==> config.mk <==
export PLATFORM = asap7
export DESIGN_NAME = wb_queue
export DESIGN_NICKNAME = d
export VERILOG_FILES = /design/src/rtl/wb_pkg.sv /design/src/rtl/wb_lookup.sv /design/src/rtl/wb_queue.sv
export SDC_FILE = /design/constraint.sdc
export NUM_CORES = 1
export LEC_CHECK = 0
export BUFFER_PORTS_ARGS = -buffer_cell BUFx4_ASAP7_75t_R
export CAP_MARGIN = 20
export CELL_PAD_IN_SITES_DETAIL_PLACEMENT = 0
export CELL_PAD_IN_SITES_GLOBAL_PLACEMENT = 1
export CORE_MARGIN = 1
export CORE_UTILIZATION = 40
export CORNER = WC
export DETAILED_ROUTE_END_ITERATION = 6
export PLACE_DENSITY = 0.84
export SETUP_SLACK_MARGIN = 30.0
export SYNTH_ARGS = -nofsm -noshare
export SYNTH_HDL_FRONTEND = slang
export SYNTH_HIERARCHICAL = 1
export SYNTH_MINIMUM_KEEP_SIZE = 0
export SYNTH_SLANG_ARGS = --single-unit
==> constraint.sdc <==
# times in ps, capacitances in fF
create_clock -name clk -period 520 [get_ports clk]
set_input_delay 26 -clock clk [delete_from_list [all_inputs] [get_ports clk]]
set_output_delay 26 -clock clk [all_outputs]
set_load 2 [all_outputs]
==> src/rtl/wb_pkg.sv <==
// Shared types and constants for the register-file write-back queue.
// Entry widths here must match the wb_queue AW/DW parameters.
package wb_pkg;
  localparam int WB_AW = 5;
  localparam int WB_DW = 64;
  localparam logic [4:0] XZR_ADDR = 5'd31;

  typedef struct packed {
    logic [WB_AW-1:0] wa;
    logic [WB_DW-1:0] wd;
  } wb_entry_t;

  function automatic int occ_width(input int depth);
    return $clog2(depth) + 1;
  endfunction
endpackage

==> src/rtl/wb_lookup.sv <==
// Youngest-first match of look_ra against the pending write-back entries.
module wb_lookup
  import wb_pkg::*;
#(
  parameter int DEPTH = 4,
  parameter int PW    = $clog2(DEPTH)
) (
  input  wb_entry_t              entries [DEPTH],
  input  logic [DEPTH-1:0]       valid,
  input  logic [PW-1:0]          head,
  input  logic [PW-1:0]          tail,
  input  logic [WB_AW-1:0]       look_ra,
  output logic                   look_hit,
  output logic [WB_DW-1:0]       look_data
);

  // Walk from tail-1 back towards head; the first valid match is the youngest.
  always_comb begin
    logic [PW-1:0] idx;
    logic          done;
    look_hit  = 1'b0;
    look_data = '0;
    done      = 1'b0;
    idx       = '0;
    for (int k = 0; k < DEPTH; k++) begin
      idx = tail - PW'(k) - PW'(1);
      if (!done && valid[idx] && (entries[idx].wa == look_ra) && (look_ra != XZR_ADDR)) begin
        look_hit  = 1'b1;
        look_data = entries[idx].wd;
        done      = 1'b1;
      end
      if (idx == head) done = 1'b1;
    end
  end

endmodule

==> src/rtl/wb_queue.sv <==
// In-order write-back queue in front of the register file write port.
// Build macro WB_BYPASS_EN enables the pending-value lookup; otherwise look_* are tied to 0.
module wb_queue
  import wb_pkg::*;
#(
  parameter int DEPTH = 4,
  parameter int DW    = WB_DW,
  parameter int AW    = WB_AW
) (
  input  logic                   clk,
  input  logic                   reset,
  input  logic                   in_valid,
  output logic                   in_ready,
  input  logic [AW-1:0]          in_wa,
  input  logic [DW-1:0]          in_wd,
  input  logic                   port_busy,
  output logic                   we3,
  output logic [AW-1:0]          wa3,
  output logic [DW-1:0]          wd3,
  input  logic [AW-1:0]          look_ra,
  output logic                   look_hit,
  output logic [DW-1:0]          look_data,
  output logic [$clog2(DEPTH):0] count
);

  localparam int PW = $clog2(DEPTH);
  localparam int CW = occ_width(DEPTH);

  wb_entry_t      r_mem [DEPTH];
  logic [PW-1:0]  r_head;
  logic [PW-1:0]  r_tail;
  logic [CW-1:0]  r_count;
  logic           w_push;
  logic           w_pop;
  logic           w_nonempty;

  // Ready depends only on occupancy, so there is no path from in_valid.
  assign in_ready   = (r_count != CW'(DEPTH));
  assign w_nonempty = (r_count != '0);
  assign w_push     = in_valid && in_ready && (in_wa != AW'(XZR_ADDR));
  assign w_pop      = w_nonempty && !port_busy;

  assign we3   = w_pop;
  assign wa3   = w_nonempty ? r_mem[r_head].wa : '0;
  assign wd3   = w_nonempty ? r_mem[r_head].wd : '0;
  assign count = r_count;

  always_ff @(posedge clk) begin
    if (reset) begin
      r_head  <= '0;
      r_tail  <= '0;
      r_count <= '0;
    end else begin
      if (w_push) r_tail <= r_tail + PW'(1);
      if (w_pop)  r_head <= r_head + PW'(1);
      case ({w_push, w_pop})
        2'b10:   r_count <= r_count + CW'(1);
        2'b01:   r_count <= r_count - CW'(1);
        default: r_count <= r_count;
      endcase
    end
  end

  // Entry storage carries no reset; only the pointers define what is valid.
  always_ff @(posedge clk) begin
    if (!reset && w_push) r_mem[r_tail] <= {in_wa, in_wd};
  end

`ifdef WB_BYPASS_EN
  logic [DEPTH-1:0] w_valid;

  always_comb begin
    w_valid = '0;
    for (int i = 0; i < DEPTH; i++) begin
      w_valid[i] = ({1'b0, PW'(i) - r_head} < r_count);
    end
  end

  wb_lookup #(.DEPTH(DEPTH), .PW(PW)) u_lookup (
    .entries   (r_mem),
    .valid     (w_valid),
    .head      (r_head),
    .tail      (r_tail),
    .look_ra   (look_ra),
    .look_hit  (look_hit),
    .look_data (look_data)
  );
`else
  logic w_unused_look;
  assign w_unused_look = ^look_ra;
  assign look_hit      = 1'b0;
  assign look_data     = '0;
`endif

endmodule

### After elaboration in Yosys (flattened, before gate mapping)

Memories as Yosys holds them, arrays and structs flattened. A register that Yosys moved wholly into a read port is not among the register bits.
Index checks and enable logic that the tools add are counted.

| cells by class | value |
|---|---|
| $add $sub $neg | 4 |
| equal/unequal tests | 4 |
| muxes and demuxes | 7 |
| reduce and logical (&&, ||, !) cells | 8 |

Operators with widths:

| operator | number |
|---|---|
| 64-bit 2-to-1 mux | 1 |
| 3-bit one-hot mux with 2 select lines | 1 |
| 5-bit 2-to-1 mux | 1 |
| 5-bit != test, second input constant | 1 |
| 2-bit by 1-bit adder with 2-bit output, second input constant | 2 |
| 1-bit logical AND | 4 |
| 2-bit 2-to-1 mux | 2 |
| 3-bit by 1-bit adder with 3-bit output, second input constant | 1 |
| 3-bit != test, second input constant | 1 |
| 3-bit nonzero test | 1 |
| 3-bit by 1-bit subtractor with 3-bit output, second input constant | 1 |
| 2-bit by 1-bit equality test with 1-bit output, second input constant | 1 |
| 2-bit equality test, second input constant | 1 |
| 1-bit zero test | 2 |
| 1-bit 2-to-1 mux | 2 |
| 2-bit nonzero test | 1 |

| word-level totals | value |
|---|---|
| register bits after elaboration | 7 |
| memory bits (writable) | 276 |
| input bits | 78 |
| output and inout bits | 139 |
| logic and storage cells | 27 |
| memories kept | 1 |

Memory list:

| memory | depth | bits a word | read ports | clocked after memory_dff | wr ports | RTL line | RTL |
|---|---|---|---|---|---|---|---|
| r_mem | 4 | 69 | 1 | 1 | 1 | wb_queue.sv:29 | `wb_entry_t r_mem [DEPTH];` |

### Depth between registers and ports, before layout

Gate-level depths: netlist of the first run.

| depth | value |
|---|---|
| word-level depth | 6 |
| gate-level depth with buffers | 7 |
| depth with buffers taken out | 4 |

### Least setup slack after synthesis of the first run

No wires, ideal clock.

| timing path | value |
|---|---|
| kind | reg-to-reg |
| start | reg r_count[0] (netlist: count[0]) |
| end | mem r_mem[0][40] in the netlist's numbering |
| setup time | 28.1 ps |
| arrival time | 390.0 ps |
| data required time | 491.9 ps |
| slack | 101.9 ps |
| stages on the path, launching flop included | 7 |
| path buffers | 2 |
| clock period less this slack | 418.1 ps |
| cell sequence | DFFHQNx1 > AND2x2 > AOI211x1 > NAND2x1 > BUFx6f > BUFx6f > AO21x2 |

| between the ends | value |
|---|---|
| cells in the longest elaborated chain, start to end | 6 |

Ends and longest elaborated chain:

| item | RTL line | RTL |
|---|---|---|
| start: declaration | wb_queue.sv:32 | `logic [CW-1:0] r_count;` |
| start signal: assignment | wb_queue.sv:57 | `2'b10: r_count <= r_count + CW'(1);` |
| start signal: assignment | wb_queue.sv:58 | `2'b01: r_count <= r_count - CW'(1);` |
| start signal: assignment | wb_queue.sv:59 | `default: r_count <= r_count;` |
| 3-bit != test | wb_queue.sv:38 | `assign in_ready = (r_count != CW'(DEPTH));` |
| 1-bit logical AND (2 in series) | wb_queue.sv:40 | `assign w_push = in_valid && in_ready && (in_wa != AW'(XZR_ADDR));` |
| 1-bit logical AND | wb_queue.sv:66 | `if (!reset && w_push) r_mem[r_tail] <= {in_wa, in_wd};` |
| 1-bit 2-to-1 mux | wb_queue.sv:66 |  |
| 1-bit 2-to-1 mux (implied by the code) | wb_queue.sv:66 |  |
| end: declaration | wb_queue.sv:29 |  |

Every way passes these cells.

==> flow_summary.ini, run 1 <==
[critical_path]
endpoint_kind = primary output
start_kind = flip-flop
rr_startpoint = count[1]$_SDFFE_PP0P_
cp_top_family = buffers and inverters
cp.buffers_inverters = 3
cp.depth = 5
cp.arrival_ps = 491
cp_cell_sequence = INVx3 > BUFx6f > OA211x2 > OA21x2 > BUFx4
path_max_fanout = 31
crit_slowest_cell = DFFHQNx3
cp_slowest_stage_delay_ps = 104
path_class = flip-flop to primary output
reg2reg_to = r_mem[0][20]$_DFFE_PP_
worst_ep_required_time_ps = 494
rrSetupSlack_ps = 59
r2r_cells = 6
critPathCapture = wd3[43]

[power_and_ir_drop]
switching_power_uw = 525
pwr-share-comb_pct = 32.8
sw_frac_of_total_pct = 27.5
p_int_uw = 1380
p_clk_share_pct = 21.4
p_per_area_nw_per_um2 = 7920
leakage_uw = 3.25
pwr-share-seq_pct = 45.8
total_power_uw = 1910
ir_drop_uv = 3020

[placement]
dp_slack_ps = 78.5
io_buffer_count = 146
gp_congestion = 0.527
place_area_um2 = 212
dp_hpwl_mm = 2.70

[routing]
drt_first_pass_iters = 3
routedWlPerCell_um = 2.41
drt_iter0_markers = 302
post-route-drc-count = 0
antenna_left = 0
num_vias = 15900
wl_mm = 5.20
via_per_inst = 7.34

[yosys]
yosysSeqAreaShare_pct = 41.3
async_flop_share_pct = 0
synth_area_leaders = DFFHQNx1 (41%), OA21x2 (11%), OA211x2 (8.1%), BUFx2 (7.0%), NAND2x1 (6.3%)
synth_seq_cells = 285
syn_area_um2 = 201
ys_top_cells_by_count = DFFHQNx1 (285), INVx1 (284), OA21x2 (207)
synth_top_area_cell = DFFHQNx1
yosysMostFrequentCell = DFFHQNx1
synth_area_per_cell_um2 = 0.118
synth_top_area_share_pct = 41.3
yosys_warnings = 32
yosys.cell_types.count = 25
synthCells = 1712
synth_top_flop_cell = DFFHQNx1

[final_layout]
fillers = 2476
finalInstanceArea_um2 = 241
nNetsFinal = 2061
area_growth_syn_to_layout_pct = 20.0
seq_area_um2 = 83.2
antenna_cells = 0
multi_input_area_um2 = 90.5
drive_gt1_share_pct = 39.7

[timing]
rsz0062_at_grt = yes
fin_crit_ps = 517
final_max_slew_viol_count = 0
final_hold_viol_count = 0
setup_viol = 0
period_share_pct = 99.5
fin_skew_ps = 13.6
timing.final.ws_setup_ps = 2.57
clock.fmax_mhz = 1930
slew_headroom_pct = 26.6
worst_pin_slew_ps = 235
whs_ps = 3.11

[clock_network]
cts_root_buf = BUFx8
cts_num_sinks = 285
clk_pin_slew_worst_paths_ps = 23
clock_path_buffers = 3
clkLatencyLatePin_ps = 126
cts_buffers = 18
tritoncts = built
htree_levels = 1

[floorplan]
rows = 82
die_x_um = 24.4
dieArea_um2 = 597
ios = 217
core_um2 = 495
start_util_pct = 40.6
fp.dieH_um = 24.4

[grt]
use_m4_pct = 2.30
gr-usage-m3_pct = 21.8
grt_pass1_vias = 14500
grt_usage_pct = 10.0
use_m2_pct = 22.5
grt_max_degree = 70
grt-ovfl-total = 0
grt_first_pass_wirelength_mm = 7.66
top_usage_layer = M2

[run]
maxCapViolCount = 0

[hold_path]
min_path_cells = 4
hold_path.class = input pin to flip-flop

[outcome]
status = completed
per-stage QoR:
step,std cells,utilization [%],setup TNS [ps]
finish,2159,48.8,0
global placement,1921,42.9,0
floorplan,1776,-,0
detailed placement,1921,42.9,0
CTS,2142,47.9,0
global route,2159,48.8,-471
logic make-up (layout without fill, tap and decap cells):
family | after synthesis | in the layout | share of synthesized area (%)
other cells | 1 | 65 | 0.0217
buf+inv | 490 | 709 | 13.8
compound gates | 491 | 491 | 25.1
simple gates | 441 | 441 | 19.4
xor+xnor | 4 | 4 | 0.319
flops | 285 | 285 | 41.3
worst min-delay path by stage:
stage / from / slack [ps] / to
finish: in_wd[35] / 3 / r_mem[3][35]$_DFFE_PP_
global route: in_wd[59] / -0.4 / r_mem[2][59]$_DFFE_PP_
CTS: in_wd[59] / 0.1 / r_mem[3][59]$_DFFE_PP_
detailed placement: reset / 66 / count[1]$_SDFFE_PP0P_
global placement: reset / 64 / count[1]$_SDFFE_PP0P_
floorplan: reset / 51 / count[1]$_SDFFE_PP0P_
layout make-up:
cell class / instances / area share [%]
tie: 65 / 1.18
clock inverter: 3 / 0.109
inverter: 285 / 5.19
timing repair buffer: 392 / 16.6
multi-input combinational: 936 / 37.5
tap: 164 / 1.98
sequential: 285 / 34.5
clock buffer: 29 / 2.98
cells in the final DEF (no fill, tap or decap), types with 7 or more instances in the layout:
cell type and instances:
BUFx4f 11, AND3x1 141, BUFx5 7, BUFx16f 20
BUFx2 197, OA211x2 139, NAND2x1 138, BUFx3 8
AO21x1 138, BUFx12f 19, OA21x2 207, BUFx6f 34
DFFHQNx1 283, INVx1 283, TIELOx1 65, BUFx4 117
OR3x1 142
metal layers:
layer / share of wire [%] / routed length, um
M7: 0 / 0
M6: 0 / 0
M5: 3.3 / 170
M4: 10 / 522
M3: 50 / 2590
M2: 37 / 1920
power groups by stage:
stage	Sequential (uW)	Clock [uW]	Combinational (uW)
after global placement	890	0	573
after CTS	875	412	612
after floorplan	885	0	475
final	875	409	627
after global routing	883	429	658
after detailed placement	891	0	577
flip-flops by register name, indices dropped and copies added, names as in the netlist, named ones only:
register	count
r_head	2
r_tail	2
count	3
r_mem	276
worst reg2reg max path, stage delays in order (launching register included):
cell,delay (ps)
DFFHQNx1,101
AND2x2,57
AOI211x1,48
BUFx2,52
BUFx6f,60
AND3x1,95
AO21x1,25
timing repair:
| action | in CTS | in global routing |
|---|---|---|
| pin swaps | 10 | 19 |
| setup buffers | 4 | 1 |
| hold buffers | 178 | 7 |
| endpoints found under the setup margin | 69 | 69 |
| hold endpoints to repair | 285 | 11 |
| cloned | 7 | 9 |
| gates resized for setup | 77 | 76 |
No activity file was read; power rests on OpenSTA's default activity.
==> run 2, diff against run 1 <==
Clock period 520 ps to 613 ps, I/O delays scaled along.
==> run 2 against run 1 <==
Net effect: via count is 3.6% lower; global-route usage is 0.29 points lower; die area stayed put; first-iteration DRC count is 13% higher; combinational power is 19% lower; cell area is 4.3% lower; largest power group unchanged.
==> flow_summary.ini, run 2 (same netlist as run 1, synthesis figures left out) <==
[timing]
final_max_slew_viol_count = 0
fin_crit_ps = 557
period_share_pct = 90.9
setup_viol = 0
setup-tns-final_ps = 0
fin_skew_ps = 10.8
timing.final.ws_setup_ps = 56.0
final_hold_viol_count = 0
slew_headroom_pct = 25.7
worst_pin_slew_ps = 238
clock.fmax_mhz = 1800
rsz0062_at_grt = no

[clock_network]
clk_pin_slew_worst_paths_ps = 24
cts_num_sinks = 285
clkLatencyLatePin_ps = 124
cts_root_buf = BUFx8
cts_buffers = 18
htree_levels = 1
clock_path_buffers = 3
tritoncts = built

[placement]
dp_cells = 1913
io_buffer_count = 146
gp_congestion = 0.520
dp_slack_ps = 125
dp_hpwl_mm = 2.62

[final_layout]
stdcell_count = 2095
layout_common_cells = INVx1 (283), DFFHQNx1 (283), OA21x2 (207), BUFx2 (154), BUFx4 (147)
fillers = 2527
area_growth_syn_to_layout_pct = 14.9
nNetsFinal = 1998
drive_gt1_share_pct = 37.4
largest_reg_flops = 276
seq_area_um2 = 83.2
antenna_cells = 0
multi_input_area_um2 = 90.2
largest_register = r_mem

[critical_path]
path_class = flip-flop to primary output
cp_cell_sequence = AND2x2 > NAND2x1 > BUFx4 > OA21x2 > BUFx4
worst_ep_required_time_ps = 582
crit_slowest_cell = DFFHQNx1
crit_path_frequent_cell = BUFx4
cp_slowest_stage_delay_ps = 113
cp.arrival_ps = 526
start_kind = flip-flop
endpoint_kind = primary output
path_max_fanout = 37

[routing]
drt_first_pass_iters = 4
routedWlPerCell_um = 2.36
post-route-drc-count = 0
wl_mm = 4.94
antenna_left = 0
num_vias = 15300
via_per_inst = 7.30
drt_iter0_markers = 340

[power_and_ir_drop]
ir_drop_uv = 2280
p_per_area_nw_per_um2 = 6970
leakage_uw = 2.95

[outcome]
status = completed

[floorplan]
die_x_um = 24.4
dieArea_um2 = 597
ios = 217
fp.dieH_um = 24.4
core_um2 = 495
start_util_pct = 40.6
rows = 82

[grt]
grt_pass1_vias = 14100
grt_first_pass_wirelength_mm = 7.41
grt_max_degree = 73
grt-ovfl-total = 0
grt_usage_pct = 9.76

[run]
maxCapViolCount = 0

[hold_path]
hold_path.class = input pin to flip-flop
[run 2: changes by cell type in the layout (fill, tap and decap cells not counted), sizes merged]
| cell | before | now |
|---|---|---|
| INV | 288 | 286 |
| BUF | 421 | 359 |
[run 2: per-layer routing]
metal,routed length [um],vias up,global-route usage [%]
M4,523,156,2.32
M6,0,0,0
M7,0,-,0
M5,167,0,2.06
M2,1830,8254,22.2
M3,2420,948,20.7
M1,-,5931,-
[run 2: where the power goes]
group          leakage (uW)  internal (uW)  switching, uW
clock                 0.168            208            156
combinational          1.91            285            218
sequential            0.867            678           62.9
total                  2.95           1170            437
[run 2: final timing paths]
kind | from | endpoint | slack (ps) | cells past startpoint
max reg2reg | count[0]$_SDFFE_PP0P_ | r_mem[1][5]$_DFFE_PP_ | 129 | 5
max | count[0]$_SDFFE_PP0P_ | wd3[17] | 56 | 5
min reg2reg | r_mem[3][4]$_DFFE_PP_ | r_mem[3][4]$_DFFE_PP_ | 101 | 2
min | in_wd[11] | r_mem[3][11]$_DFFE_PP_ | 5 | 4
[run 2: repair_timing]
action / CTS / global route
resized for setup: 1 / 1
endpoints found under the hold margin: 285 / 6
hold buffers: 142 / 5
setup buffers: 4 / 0
setup endpoints to repair: 63 / 22
pin swaps: 0 / 0
[run 2: metrics by stage]
step                      utilization [%]  hold WS, ps  instance area [um^2]  total power, uW
after floorplan                         -         55.4                   204             1150
after global placement               42.8         67.8                   212             1240
after detailed placement             42.8         68.8                   212             1250
after CTS                            46.6        0.375                   231             1610
after global routing                 46.7        0.258                   231             1660
final                                46.7         5.47                   231             1610
[run 2: area by class of cell]
cell class / instances / area share [%]
clock buffers: 30 / 3.37
clock inverters: 1 / 0.0442
inverters: 285 / 5.42
multi-input cells: 936 / 39.0
flip-flops and latches: 285 / 36.0
well taps: 164 / 2.07
tie cells: 65 / 1.23
repair buffers: 329 / 12.9
[run 2: worst max-delay path: cells and delay by family, from the launching register on]
family	cells	cell delay (ps)
buffers and inverters	2	134
AOI/OAI and AO/OA	1	59
DFF	1	113
and+or+nand+nor	2	84
==> run 3, diff against run 2 <==
Settings changed: HOLD_SLACK_MARGIN from default to 15.0.
==> run 3 against run 2 <==
Net effect: wire length fell by 1.8%; global-route usage fell by 0.19 points; power barely moved; critical path depth did not move; largest power group unchanged; first-iteration DRC count fell by 3.8%; cell count fell by 0.14%.
==> flow_summary.ini, run 3 (same netlist as run 1, synthesis figures left out) <==
[timing]
whs_ps = 21.6
fin_skew_ps = 10.4
final_max_slew_viol_count = 0
setup-tns-final_ps = 0
period_share_pct = 90.8
slew_headroom_pct = 25.0
fin_crit_ps = 556
rsz0062_at_grt = no
worst_pin_slew_ps = 240
clock.fmax_mhz = 1800
final_hold_viol_count = 0
setup_viol = 0

[routing]
post-route-drc-count = 0
antenna_left = 0
drt_first_pass_iters = 4
wl_mm = 4.85
via_per_inst = 7.24
drt_iter0_markers = 327
num_vias = 15200
routedWlPerCell_um = 2.32

[critical_path]
cp.arrival_ps = 526
start_kind = flip-flop
cp-startpoint = count[0]$_SDFFE_PP0P_
path_max_fanout = 37
endpoint_kind = primary output
rr_startpoint = count[0]$_SDFFE_PP0P_
worst_ep_required_time_ps = 582
path_class = flip-flop to primary output

[run]
maxCapViolCount = 0

[power_and_ir_drop]
pwr-share-comb_pct = 31.3
p_int_uw = 1170
ir_drop_uv = 2280
p_clk_share_pct = 22.6
pwr-share-seq_pct = 46.1
total_power_uw = 1610
switching_power_uw = 437
p_per_area_nw_per_um2 = 6980
sw_frac_of_total_pct = 27.1
leakage_uw = 2.95

[placement]
dp_hpwl_mm = 2.62
dp_cells = 1913
place_area_um2 = 212
io_buffer_count = 146
gp_congestion = 0.520

[hold_path]
hold_path.class = input pin to flip-flop
holdCritStartpoint = reset

[final_layout]
finalInstanceArea_um2 = 231
largest_register = r_mem
antenna_cells = 0
nNetsFinal = 1995
seq_area_um2 = 83.2
drive_gt1_share_pct = 37.3
layout_common_cells = INVx1 (283), DFFHQNx1 (283), OA21x2 (207), BUFx2 (151), BUFx4 (147)
area_growth_syn_to_layout_pct = 14.7
largest_reg_flops = 276
multi_input_area_um2 = 90.2
stdcell_count = 2092
fillers = 2532

[grt]
grt-ovfl-total = 0
grt_pass1_vias = 14100
grt_usage_pct = 9.58
grt_first_pass_wirelength_mm = 7.30
grt_max_degree = 73

[floorplan]
rows = 82
ios = 217
start_util_pct = 40.6
dieArea_um2 = 597
fp.dieH_um = 24.4
die_x_um = 24.4
core_um2 = 495

[clock_network]
cts_num_sinks = 285
cts_buffers = 18
tritoncts = built
cts_root_buf = BUFx8
clkLatencyLatePin_ps = 124
clk_pin_slew_worst_paths_ps = 22
htree_levels = 1
clock_path_buffers = 3

[outcome]
status = completed
## run 3: cell count changes in the layout (fill, tap and decap cells not counted), sizes merged
cell | previous run | this run
BUF | 359 | 356
## run 3: stage by stage
stage	utilization, %	setup WS [ps]
global placement	42.8	124
floorplan	-	195
detailed placement	42.8	125
finish	46.6	56.6
CTS	46.6	44.5
global route	46.6	34.5
## run 3: power groups by stage
stage	Combinational [uW]	Clock (uW)	Sequential, uW
3_5_place_dp	487	0	758
2_1_floorplan	403	0	750
6_report	504	364	742
3_3_place_gp	483	0	757
5_1_grt	532	380	749
4_1_cts	505	366	743
## run 3: worst paths after layout
path                             to  slack [ps]  cells after the start
max                         wd3[17]          57                      5
min                       flip-flop          22                      5
max reg2reg   r_mem[1][5]$_DFFE_PP_         130                      5
min reg2reg  r_mem[2][40]$_DFFE_PP_         101                      2
## run 3: area by class of cell
cell class | instances | area share [%]
Multi-Input combinational cell | 936 | 39.1
Sequential cell | 285 | 36.0
Timing Repair Buffer | 326 | 12.8
Inverter | 285 | 5.43
Clock buffer | 30 | 3.37
Tap cell | 164 | 2.07
Tie cell | 65 | 1.23
Clock inverter | 1 | 0.0442
## run 3: timing repair
action,4_1_cts,5_1_grt
gates cloned,0,0
setup endpoints to repair,63,22
hold buffers,144,0
resized for setup,1,1
setup buffers,4,0
pin swaps,0,0
endpoints found under the hold margin,285,0
## run 3: layer usage
metal  vias up  routed length (um)  track usage [%]  share of wire [%]
M1        5925                   -                -                  -
M5           0                 169             2.02                3.5
M2        8177                1830             21.9                 38
M7           -                   0                0                  0
M6           0                   0                0                  0
M4         146                 465             2.19                9.6
M3         903                2390             20.3                 49
## run 3: critical path, cell delays in order (launching register included)
cell and delay [ps]:
DFFHQNx1 114, AND2x2 60, NAND2x1 24, BUFx4 96
OA21x2 59, BUFx4 39
